<file path="config.mk">
export PLATFORM = ihp-sg13g2
export DESIGN_NAME = fir_stream_driver
export DESIGN_NICKNAME = d
export VERILOG_FILES = /design/src/rtl/fir_stream_driver.sv
export SDC_FILE = /design/constraint.sdc
export NUM_CORES = 1
export LEC_CHECK = 0
export CAP_MARGIN = 20
export CORE_AREA = 35 35 202 205
export CTS_CLUSTER_DIAMETER = 80
export CTS_CLUSTER_SIZE = 8
export DETAILED_ROUTE_END_ITERATION = 8
export DIE_AREA = 0 0 237 240
export DONT_BUFFER_PORTS = 1
export GPL_TIMING_DRIVEN = 0
export PLACE_DENSITY = 0.48
export SLEW_MARGIN = 20
export SYNTH_ARGS = -nofsm -noshare
export SYNTH_HDL_FRONTEND = slang
export SYNTH_SLANG_ARGS = --single-unit
</file>
<file path="constraint.sdc">
create_clock -name clk -period 1.3 [get_ports clk]
set_clock_uncertainty 0.1 [all_clocks]
set_input_delay 0.195 -clock clk [delete_from_list [all_inputs] [get_ports clk]]
set_output_delay 0.195 -clock clk [all_outputs]
set_load 0.05 [all_outputs]
</file>
<file path="src/rtl/fir_stream_driver.sv">
// fir_stream_driver
// -----------------------------------------------------------------------------
// Initiator for the FIR filter's strobe/done interface. Samples from an
// upstream valid/ready stream are queued in a small FIFO. Each sample is sent
// to the filter as a one-cycle strobe. The driver then follows the filter's
// done_flag as it falls and rises again, samples the 32-bit result and offers
// it on a downstream valid/ready stream. Only one sample is in flight at a time.
//
// Parameters
//   DEPTH    input FIFO entries (power of 2, >= 2)
//   SETTLE   cycles between the done rise and the sampling of fir_result (0..7)
//   TIMEOUT  cycles allowed across WAIT_LOW + WAIT_HIGH before abort (>= 8)
//
// Ports
//   clk         system clock, rising edge
//   rst_n       synchronous active-low reset
//   s_data      signed input sample            s_valid / s_ready  upstream handshake
//   fir_data    sample presented to the filter fir_flag           one-cycle strobe
//   fir_done    filter done_flag (1 = idle)    fir_result         filter output
//   m_result    captured result                m_valid / m_ready  downstream handshake
//   m_timeout   one-cycle pulse on an aborted transaction
//   busy        FSM not idle or FIFO not empty
// -----------------------------------------------------------------------------
module fir_stream_driver #(
    parameter int DEPTH   = 4,
    parameter int SETTLE  = 1,
    parameter int TIMEOUT = 31
) (
    input  logic        clk,
    input  logic        rst_n,
    input  logic [7:0]  s_data,
    input  logic        s_valid,
    output logic        s_ready,
    output logic [7:0]  fir_data,
    output logic        fir_flag,
    input  logic        fir_done,
    input  logic [31:0] fir_result,
    output logic [31:0] m_result,
    output logic        m_valid,
    input  logic        m_ready,
    output logic        m_timeout,
    output logic        busy
);

    localparam int AW = (DEPTH > 1) ? $clog2(DEPTH) : 1;
    localparam int CW = $clog2(DEPTH + 1);
    localparam int TW = $clog2(TIMEOUT + 1);

    localparam logic [CW-1:0] COUNT_FULL  = CW'(DEPTH);
    localparam logic [TW-1:0] TIMEOUT_END = TW'(TIMEOUT - 1);
    localparam logic [2:0]    SETTLE_INIT = 3'(SETTLE);

    typedef enum logic [2:0] {
        IDLE      = 3'd0,
        ISSUE     = 3'd1,
        WAIT_LOW  = 3'd2,
        WAIT_HIGH = 3'd3,
        SETTLE_W  = 3'd4,
        HOLD      = 3'd5
    } state_t;

    state_t         state_reg, state_next;

    logic [7:0]     fifo_mem [DEPTH];
    logic [AW-1:0]  wr_ptr_reg;
    logic [AW-1:0]  rd_ptr_reg;
    logic [CW-1:0]  count_reg;

    logic [7:0]     fir_data_reg;
    logic [31:0]    m_result_reg;
    logic           m_valid_reg;
    logic           m_timeout_reg;
    logic [TW-1:0]  tcnt_reg, tcnt_next;
    logic [2:0]     settle_reg, settle_next;

    logic           push;
    logic           pop;
    logic           capture;
    logic           timeout_hit;

    // -------------------------------------------------------------------------
    // Upstream side
    // -------------------------------------------------------------------------
    assign s_ready = (count_reg != COUNT_FULL);
    assign push    = s_valid && s_ready;

    // Storage has no reset; only the pointers and count define its content.
    always_ff @(posedge clk) begin
        if (push) begin
            fifo_mem[wr_ptr_reg] <= s_data;
        end
    end

    always_ff @(posedge clk) begin
        if (!rst_n) begin
            wr_ptr_reg <= '0;
            rd_ptr_reg <= '0;
            count_reg  <= '0;
        end else begin
            if (push) begin
                wr_ptr_reg <= wr_ptr_reg + AW'(1);
            end
            if (pop) begin
                rd_ptr_reg <= rd_ptr_reg + AW'(1);
            end
            case ({push, pop})
                2'b10:   count_reg <= count_reg + CW'(1);
                2'b01:   count_reg <= count_reg - CW'(1);
                default: count_reg <= count_reg;
            endcase
        end
    end

    // -------------------------------------------------------------------------
    // Transaction FSM
    // -------------------------------------------------------------------------
    always_ff @(posedge clk) begin
        if (!rst_n) begin
            state_reg  <= IDLE;
            tcnt_reg   <= '0;
            settle_reg <= '0;
        end else begin
            state_reg  <= state_next;
            tcnt_reg   <= tcnt_next;
            settle_reg <= settle_next;
        end
    end

    always_comb begin
        state_next  = state_reg;
        tcnt_next   = tcnt_reg;
        settle_next = settle_reg;
        pop         = 1'b0;
        capture     = 1'b0;
        timeout_hit = 1'b0;

        case (state_reg)
            IDLE: begin
                // The filter must report idle before anything is issued, which
                // also covers a filter still busy after an aborted transaction.
                if ((count_reg != '0) && fir_done && !m_valid_reg) begin
                    pop        = 1'b1;
                    state_next = ISSUE;
                end
            end

            ISSUE: begin
                tcnt_next  = '0;
                state_next = WAIT_LOW;
            end

            // The timeout budget is shared by both wait states. The compare is
            // ">=" because the count may already sit at the limit when the
            // FSM moves on to WAIT_HIGH.
            WAIT_LOW: begin
                if (!fir_done) begin
                    tcnt_next  = tcnt_reg + TW'(1);
                    state_next = WAIT_HIGH;
                end else if (tcnt_reg >= TIMEOUT_END) begin
                    timeout_hit = 1'b1;
                    state_next  = IDLE;
                end else begin
                    tcnt_next = tcnt_reg + TW'(1);
                end
            end

            WAIT_HIGH: begin
                if (fir_done) begin
                    settle_next = SETTLE_INIT;
                    state_next  = SETTLE_W;
                end else if (tcnt_reg >= TIMEOUT_END) begin
                    timeout_hit = 1'b1;
                    state_next  = IDLE;
                end else begin
                    tcnt_next = tcnt_reg + TW'(1);
                end
            end

            // fir_result is sampled in the cycle when the counter reads zero.
            // With SETTLE=0 that is the first SETTLE_W cycle.
            SETTLE_W: begin
                if (settle_reg == 3'd0) begin
                    capture    = 1'b1;
                    state_next = HOLD;
                end else begin
                    settle_next = settle_reg - 3'd1;
                end
            end

            HOLD: begin
                if (m_ready) begin
                    state_next = IDLE;
                end
            end

            default: begin
                state_next = IDLE;
            end
        endcase
    end

    // -------------------------------------------------------------------------
    // Filter side and downstream registers
    // -------------------------------------------------------------------------
    always_ff @(posedge clk) begin
        if (!rst_n) begin
            fir_data_reg  <= '0;
            m_result_reg  <= '0;
            m_valid_reg   <= 1'b0;
            m_timeout_reg <= 1'b0;
        end else begin
            // Registered FIFO read. It is held until the next issue.
            if (pop) begin
                fir_data_reg <= fifo_mem[rd_ptr_reg];
            end
            if (capture) begin
                m_result_reg <= fir_result;
                m_valid_reg  <= 1'b1;
            end else if ((state_reg == HOLD) && m_ready) begin
                m_valid_reg <= 1'b0;
            end
            m_timeout_reg <= timeout_hit;
        end
    end

    assign fir_data  = fir_data_reg;
    assign fir_flag  = (state_reg == ISSUE);
    assign m_result  = m_result_reg;
    assign m_valid   = m_valid_reg;
    assign m_timeout = m_timeout_reg;
    assign busy      = (state_reg != IDLE) || (count_reg != '0);

endmodule
</file>
After elaboration in Yosys (flattened, before gate mapping)
Memory sizes are Yosys's and may differ from the RTL's. A register that Yosys moved wholly into a read port is not among the register bits.
Index checks and enable logic that the tools add are counted.
W data, S select, Z words.
{"block": "totals", "memories": 1, "output_inout_bits": 45, "input_bits": 45, "register_bits": 52, "latchBits": 0, "ramBits": 32, "mem_bits_ro": 0, "word_cells": 76}
{"block": "classes", "muxes": 27, "n_shift": 0, "eq_ne": 14, "n_addsub": 6, "div_mod_pow": 0, "mul": 0, "order_cmp": 1, "reduce_logical": 18, "n_bitwise": 0}
{"name": "fifo_mem", "words": 4, "width": 8, "read_ports": 1, "rd_clocked_by_memory_dff": 1, "write_ports": 1, "line_no": "64", "source": "logic [7:0] fifo_mem [DEPTH];"}
{"operator": "$mux W3", "count": 8}
{"operator": "$pmux W3 S6", "count": 1}
{"operator": "$mux W5", "count": 3}
{"operator": "$pmux W5 S3", "count": 1}
{"operator": "$ne A2 B2 Y1 const B", "count": 6}
{"operator": "$pmux W3 S2", "count": 2}
{"operator": "$mux W1", "count": 11}
{"operator": "$reduce_bool A3 Y1", "count": 3}
{"operator": "$eq A3 B2 Y1 const B", "count": 2}
{"operator": "$eq A3 B3 Y1 const B", "count": 2}
{"operator": "$logic_not A3 Y1", "count": 2}
{"operator": "$reduce_and A3 Y1", "count": 2}
{"operator": "$reduce_bool A2 Y1", "count": 3}
{"operator": "$sub A3 B1 Y3 const B", "count": 2}
{"operator": "$add A5 B1 Y5 const B", "count": 1}
{"operator": "$ge A5 B5 Y1 const B", "count": 1}
{"operator": "$add A2 B1 Y2 const B", "count": 2}
{"operator": "$logic_and A1 B1 Y1", "count": 4}
{"operator": "$add A3 B1 Y3 const B", "count": 1}
{"operator": "$eq A3 B1 Y1 const B", "count": 1}
{"operator": "$ne A3 B3 Y1 const B", "count": 1}
{"operator": "$eq A2 B1 Y1 const B", "count": 1}
{"operator": "$eq A2 B2 Y1 const B", "count": 1}
{"operator": "$logic_not A1 Y1", "count": 2}
{"operator": "3 further kinds", "count": 3}

Longest topological paths before layout
Gate-level depths: netlist of the first run.
{"block": "depth", "ltp_word": 7, "ltp_mapped": 7, "mapped_depth_nobuf": 5}

Worst setup path before layout of the first run
No wires, ideal clock.
{"block": "synth_path", "path_kind": "register to register", "from": "register count_reg[0]", "to": "memory fifo_mem[0][0]", "arrival_time_ns": 0.948, "setup_time_ns": 0.122, "setup_slack_ns": 0.130, "required_time_ns": 1.078, "path_buffers": 0, "path_stages_with_launch": 6, "synth_period_minus_slack_ns": 1.170, "cell_sequence": "dfrbpq_1 -> nor2_2 -> a21oi_2 -> inv_2 -> nor3_2 -> mux2_1"}
{"block": "synth_via", "elab_chain_cells": 4}
{"element": "start, declared", "line_no": "67", "source": "logic [CW-1:0] count_reg;"}
{"element": "start signal, assigned", "line_no": "107", "source": "2'b10: count_reg <= count_reg + CW'(1);"}
{"element": "start signal, assigned", "line_no": "108", "source": "2'b01: count_reg <= count_reg - CW'(1);"}
{"element": "start signal, assigned", "line_no": "109", "source": "default: count_reg <= count_reg;"}
{"element": "$ne A3 B3 Y1", "line_no": "84", "source": "assign s_ready = (count_reg != COUNT_FULL);"}
{"element": "$logic_and A1 B1 Y1", "line_no": "85", "source": "assign push = s_valid && s_ready;"}
{"element": "$mux W1", "line_no": "89", "source": "if (push) begin"}
{"element": "$mux W1 (implied by the code)", "line_no": "90", "source": "fifo_mem[wr_ptr_reg] <= s_data;"}
{"element": "end, declared", "line_no": "64"}
Every way passes these cells.

Worst setup path in the final report of the first run
{"block": "layout_path", "from": "register count_reg[1]", "to": "output busy"}
{"block": "layout_via", "elab_chain_cells": 2}
{"element": "$reduce_bool A3 Y1", "line_no": "231", "source": "assign busy = (state_reg != IDLE) || (count_reg != '0);"}
{"element": "$logic_or A1 B1 Y1", "line_no": "231"}
{"element": "end, declared", "line_no": "42", "source": "output logic busy"}
Every way passes these cells.

==> out/results.txt, run 1 <==
Crit path kind = reg -> out
Synth cell types = 37
Buf/Inv on CP = 0
Fin. max-slew vios = 0
Worst skew pair latency = 0.30 ns
CTS Buf Count = 17
Ports = 90
CP endpoint kind = output pin
Hold crit path type = in -> reg
Die area = 0.0569 mm^2
Failing checks = max-fanout violations, negative setup slack
Largest net degree at the start of global routing = 17
Setup TNS = -0.146 ns
Hold_ws = 0.0982 ns
Iteration-0 DRC count of the detailed router = 90
Die Ht = 240 um
Layout cell share with drive strength beyond 1 = 16.7%
LEAKAGE = 1120 nW
Final GP Congestion = 0.528
Die Wd = 237 um
Max-Cap Viols = 0
Post-synthesis sequential area ratio = 56.9%
Worst Path Max Fanout = 5
Global-route wire length before repair = 24.5 mm
Slew at the pin closest to its max-slew limit = 0.518 ns
Drc violations = 0
Layout net count = 630
Initial antenna violation count = 0
Hold Fails Final Rpt = 0
Yosys Warn Count = 1
Achievable Freq = 721 MHz
Diode count = 0
CP Cell Sequence = nor3_2, nand3b_1
Tap cell count = 0
P per Cell Area = 814 mW/mm^2
HPWL Detailed = 12.2 mm
Mux cell area share after synthesis = 19.0%
Post-DRT Antenna Nets = 0
Post-synthesis xor/xnor area fraction = 1.10%
Max stage delay on crit path = 0.46 ns
Largest family of logic cells by synthesized area = multiplexers
FP Rows = 44
Fin worst setup slack = -0.0870 ns
Final WL = 17.1 mm
Htree depth = 4
Via Count = 3,048
Max IR drop VDD = 7.70 mV
Synth-to-Final Area Change = 41.2%
Port bufs = 0
Clock transition at path regs = 0.03 ns
Max clock buf depth = 2
Final period util = 107%
Total track usage = 3.94%
Vias in the first global route = 3,225
Pins over their fanout limit = 1
Fin crit period = 1.39 ns
Post-synth design cell area = 0.00791 mm^2
Setup-failing EPs final = 9
Seq cells post-synth = 92
Relative slew margins = 79.3%
CTS tree = built
Unrepaired setup endpoints after global routing = true
Core outline area = 0.0277 mm^2
Post-synthesis simple-gate area fraction = 14.4%
Wirelength per Cell = 29.0 um
TritonRoute pass-1 iters = 4
Vias per cell = 5.19
Worst Path Required = 1.00 ns
Critical path's slowest cell = nand3b_1
Root Driver = buf_8
CP Data Arrival Time = 1.09 ns
Crit path launch type = register
Post-Syn Area per Cell = 21.7 um^2
CTS Sinks = 92
Outcome = complete, but fails checks
Compound-cell area share of the yosys netlist = 4.72%
Initial Util = 28.6%
Worst path top cell family by delay = simple AND/OR/NAND/NOR gates
Grt ovf = 0
Cells after Synth = 364
[worst reg2reg max path, stage by stage, from the launching register on]
cell and delay [ns]:
dfrbpq_2 0.20, buf_1 0.13, nor2_2 0.07, a21oi_2 0.09
buf_2 0.13, inv_2 0.04, nor3_2 0.13, buf_2 0.14
mux2_1 0.16
[power breakdown]
group	switching [mW]	internal (mW)	total, mW
Clock	0.876	1.85	2.73
Combinational	0.692	0.945	1.64
Sequential	0.291	4.44	4.73
Total	1.86	7.24	9.10
[kinds of logic (layout without fill, tap and decap cells)]
kind of cell,Yosys count,count (layout)
buffers and inverters,29,161
and+or+nand+nor,124,124
other,1,92
AOI/OAI and AO/OA,38,38
muxes,74,74
xor gates and xnor gates,6,6
DFF,92,92
[Yosys cell counts (all sizes together)]
cell / n / share of area [%]
dfrbpq: 92 / 57
mux2: 66 / 15
and2: 34 / 3.9
nand2: 23 / 2.2
buf: 21 / 3.2
nor2: 19 / 1.8
a21oi: 18 / 2.1
nand2b: 13 / 1.6
o21ai: 13 / 1.5
nor3: 10 / 1.5
inv: 8 / 0.57
mux4: 8 / 3.9
nand3: 7 / 0.80
nor2b: 5 / 0.57
xnor2: 4 / 0.73
a22oi: 3 / 0.41
nor4: 3 / 0.55
a21o: 2 / 0.32
a221oi: 2 / 0.37
and3: 2 / 0.32
and4: 2 / 0.37
nand3b: 2 / 0.32
or2: 2 / 0.23
xor2: 2 / 0.37
nand4: 1 / 0.14
or3: 1 / 0.16
tiehi: 1 / 0.092
[cell type report]
class	count	area, um^2
clock buffers	17	749
fillers	1680	16500
clock inverters	4	21.8
plain buffers	18	288
flip-flops and latches	92	4520
tie cells	92	668
inverters	8	45.4
repair buffers	114	1670
multi-input cells	242	3220
[per-layer routing]
layer,track usage (%),vias to the layer above,wire length (um)
Metal4,0,0,48
Metal3,6.19,16,7350
Metal5,0,-,0
Metal1,-,1701,-
Metal2,9.90,1331,9650
[stage by stage]
stage	setup slack [ns]	utilization, %	instance area, um^2	cells	power, mW
CTS	-0.191	39.2	10900	566	9.06
global placement	-0.147	31.0	8570	455	5.89
finish	-0.0870	40.3	11200	587	9.10
detailed placement	-0.274	31.4	8710	473	5.96
floorplan	0.130	-	8570	455	5.66
global route	-0.173	40.3	11200	587	9.45
[placed cells by master, fill, tap and decap left out, types with 10 or more instances in the layout]
cell / instances
tiehi: 92
dfrbpq_1: 85
mux2_1: 66
buf_1: 48
dlygate4sd3_1: 44
and2_1: 34
buf_16: 24
buf_8: 15
nor2_1: 15
nand2_1: 13
o21ai_1: 13
nand2b_1: 12
buf_2: 12
inv_1: 11
a21oi_2: 10
nand2_2: 10
[worst paths after layout]
check | startpoint | to | slack, ns | depth (start not counted)
worst max-delay path | count_reg[1] | busy | -0.09 | 2
worst max register to register | count_reg[0] | fifo_mem[0][7] | -0.02 | 8
worst min-delay path | s_valid | wr_ptr_reg[1] | 0.1 | 5
worst min register to register | tcnt_reg[4] | tcnt_reg[4] | 0.20 | 2
[timing repair]
action | 4_1_cts | 5_1_grt
gates resized for setup | 58 | 36
pin swaps | 10 | 18
setup endpoints to repair | 63 | 52
setup buffers | 31 | 26
hold buffers | 44 | 0
endpoints found under the hold margin | 68 | 0
(Power assumes the default switching activity.)
==> inputs of run 2 (changes only) <==
Settings changed: ABC_AREA set to 1, CORE_AREA 35 35 202 205 to 35 35 201 204, DIE_AREA 0 0 237 240 to 0 0 236 239.
==> out/results.txt, run 2 <==
Layout net count = 748 (was 630)
Grt ovf = 0 (unchanged)
CTS tree = built (unchanged)
Initial Util = 29.1% (was 28.6%)
Seq cells post-synth = 92 (unchanged)
Global-route wire length before repair = 27.2 mm (was 24.5 mm)
Htree depth = 4 (unchanged)
Slew at the pin closest to its max-slew limit = 0.408 ns (was 0.518 ns)
Fin crit period = 1.25 ns (was 1.39 ns)
Post-synthesis sequential area ratio = 57.5% (was 56.9%)
Placed cell count = 605 (was 473)
Fill cells = 1,668 (was 1,680)
Fin. max-slew vios = 0 (unchanged)
Unrepaired setup endpoints after global routing = true (unchanged)
Worst skew pair latency = 0.30 ns (about the same)
Total track usage = 4.38% (was 3.94%)
Synth cell types = 23 (was 37)
Die Ht = 239 um (was 240 um)
Final GP Congestion = 0.552 (was 0.528)
Biggest area consumer among synthesized cells = dfrbpq_1 (unchanged)
HPWL Detailed = 14.4 mm (was 12.2 mm)
Relative slew margins = 83.7% (was 79.3%)
Yosys Warn Count = 1 (unchanged)
CTS Sinks = 92 (unchanged)
Via Count = 3,734 (was 3,048)
Pins over their fanout limit = 1 (unchanged)
Layout cell share with drive strength beyond 1 = 12.6% (was 16.7%)
Final Power = 11.4 mW (was 9.10 mW)
Max-Cap Viols = 0 (unchanged)
LEAKAGE = 1080 nW (was 1120 nW)
Post-synth top area share = 57.5% (was 56.9%)
Vias in the first global route = 3,820 (was 3,225)
Largest cells by area after synthesis = dfrbpq_1 (58%), o21ai_1 (12%), a21oi_1 (7.1%), nand2_1 (5.4%), inv_1 (4.9%) (was dfrbpq_1 (57%), mux2_1 (15%), and2_1 (3.9%), mux4_1 (3.9%), nand2_1 (2.0%))
Hold crit path type = in -> reg (unchanged)
Worst Path Required = 1.38 ns (was 1.00 ns)
Hold Fails Final Rpt = 0 (unchanged)
Max IR drop VDD = 31.9 mV (was 7.70 mV)
P per Cell Area = 1060 mW/mm^2 (was 814 mW/mm^2)
Outcome = complete, but fails checks (unchanged)
Most frequent cells in the layout = o21ai_1 (101), tiehi (92), dfrbpq_1 (86) (was tiehi (92), dfrbpq_1 (85), mux2_1 (66))
Synth-to-Final Area Change = 36.8% (was 41.2%)
Iteration-0 DRC count of the detailed router = 131 (was 90)
CP endpoint kind = register (was output pin)
Setup-failing EPs final = 0 (was 9)
Failing checks = max-fanout violations (was max-fanout violations, negative setup slack)
Drc violations = 0 (unchanged)
Final period util = 96.0% (was 107%)
Core outline area = 0.0269 mm^2 (was 0.0277 mm^2)
Cells after Synth = 491 (was 364)
Port bufs = 0 (unchanged)
Die Wd = 236 um (was 237 um)
CP Data Arrival Time = 1.33 ns (was 1.09 ns)
Root Driver = buf_8 (unchanged)
Tap cell count = 0 (unchanged)
Achievable Freq = 801 MHz (was 721 MHz)
Wirelength per Cell = 26.5 um (was 29.0 um)
Ports = 90 (unchanged)
Largest net degree at the start of global routing = 17 (unchanged)
Final Non-Filler Cells = 705 (was 587)
TritonRoute pass-1 iters = 4 (unchanged)
FP Rows = 43 (was 44)
Initial antenna violation count = 0 (unchanged)
CTS Buf Count = 17 (unchanged)
Die area = 0.0564 mm^2 (was 0.0569 mm^2)
Crit path kind = in -> reg (was reg -> out)
Post-DRT Antenna Nets = 0 (unchanged)
Top cells by count, synth = o21ai_1 (101), dfrbpq_1 (92), inv_1 (71) (was dfrbpq_1 (92), mux2_1 (66), and2_1 (34))
Commonest non-fill, non-tap cell in the layout = o21ai_1 (was tiehi)
Vias per cell = 5.30 (was 5.19)
Most common cell in the synthesized netlist = o21ai_1 (was dfrbpq_1)
Max clock buf depth = 2 (unchanged)
Worst Path Max Fanout = 8 (was 5)
Clock transition at path regs = 0.03 ns (about the same)
Final WL = 18.7 mm (was 17.1 mm)
Post-Syn Area per Cell = 16.0 um^2 (was 21.7 um^2)
Crit path launch type = primary input (was register)
Prevailing post-synth register cell = dfrbpq_1 (unchanged)
Post-synth design cell area = 0.00784 mm^2 (was 0.00791 mm^2)
Diode count = 0 (unchanged)
-- run 2: changes by cell type after synthesis, moves of 8 or more --
cell     delta
mux4_1      -8
nand2_1    +36
o21ai_1    +88
inv_1      +64
nand3_1     +9
and2_1     -34
nor2_1      +8
mux2_1     -66
a21oi_1    +44
-- run 2: cells by family (layout without fill, tap and decap cells) --
group | count (synthesis) | count (layout) | share of synthesized area, %
buffers and inverters | 101 | 224 | 9.15
XOR/XNOR | 1 | 1 | 0.185
flip-flops | 92 | 92 | 57.5
AO/OA/AOI/OAI | 162 | 162 | 18.8
other | 1 | 92 | 0.0926
AND/OR/NAND/NOR | 134 | 134 | 14.3
-- run 2: critical path, cell delays in order --
cell and delay, ns:
dlygate4sd3_1 0.37, inv_2 0.07, nor2_2 0.08, nand3_1 0.13
buf_4 0.11, buf_8 0.08, buf_8 0.08, buf_8 0.08
o21ai_1 0.09, a21oi_1 0.05
-- run 2: worst paths after layout --
| check | from | end | slack (ns) | cells past startpoint |
|---|---|---|---|---|
| worst max-delay path | fir_done | fir_data[4] | 0.05 | 10 |
| worst min-delay path | rst_n | state_reg[2] | 0.15 | 4 |
| worst max register to register | state_reg[0] | fir_data[4] | 0.07 | 9 |
| worst min register to register | fifo_mem[0][5] | fifo_mem[0][5] | 0.19 | 2 |
-- run 2: area by class of cell --
type                       instances  area, um^2  share of cell area (%)
buffer                            24         310                    2.89
clock buffer                      17         749                    6.99
clock inverter                     4        21.8                   0.203
inverter                          76         441                    4.11
multi-input combinational        297        2640                    24.6
sequential                        92        4520                    42.2
tie                               92         668                    6.23
timing repair buffer             103        1370                    12.8
-- run 2: power by group --
part	switching (mW)	internal, mW	total [mW]
Clock	0.881	1.85	2.73
Sequential	1.15	5.21	6.36
Combinational	1.26	1.03	2.29
Total	3.29	8.09	11.4
-- run 2: per-stage QoR --
step | hold slack (ns) | TNS, ns | util (%) | setup WS, ns | instance area, um^2
after floorplan | 0.164 | 0 | - | 0.162 | 8500
after global placement | 0.178 | -0.228 | 31.6 | -0.0400 | 8500
after detailed placement | 0.179 | -10.48 | 32.2 | -0.297 | 8660
after CTS | 0.131 | -0.0212 | 39.1 | -0.0111 | 10500
after global routing | 0.163 | -0.160 | 39.8 | -0.0181 | 10700
final | 0.152 | 0 | 39.8 | 0.0522 | 10700
-- run 2: repair_timing --
action	4_1_cts	5_1_grt
hold endpoints to repair	72	0
setup buffers	27	10
pin swaps	8	14
hold buffers	47	0
setup endpoints to repair	67	58
gates resized for setup	35	27
-- run 2: per-layer routing --
layer / vias up / track usage [%] / wire length, um
Metal1: 2019 / - / -
Metal2: 1688 / 10.6 / 9980
Metal3: 27 / 7.22 / 8600
Metal4: 0 / 0 / 132
Metal5: - / 0 / 0
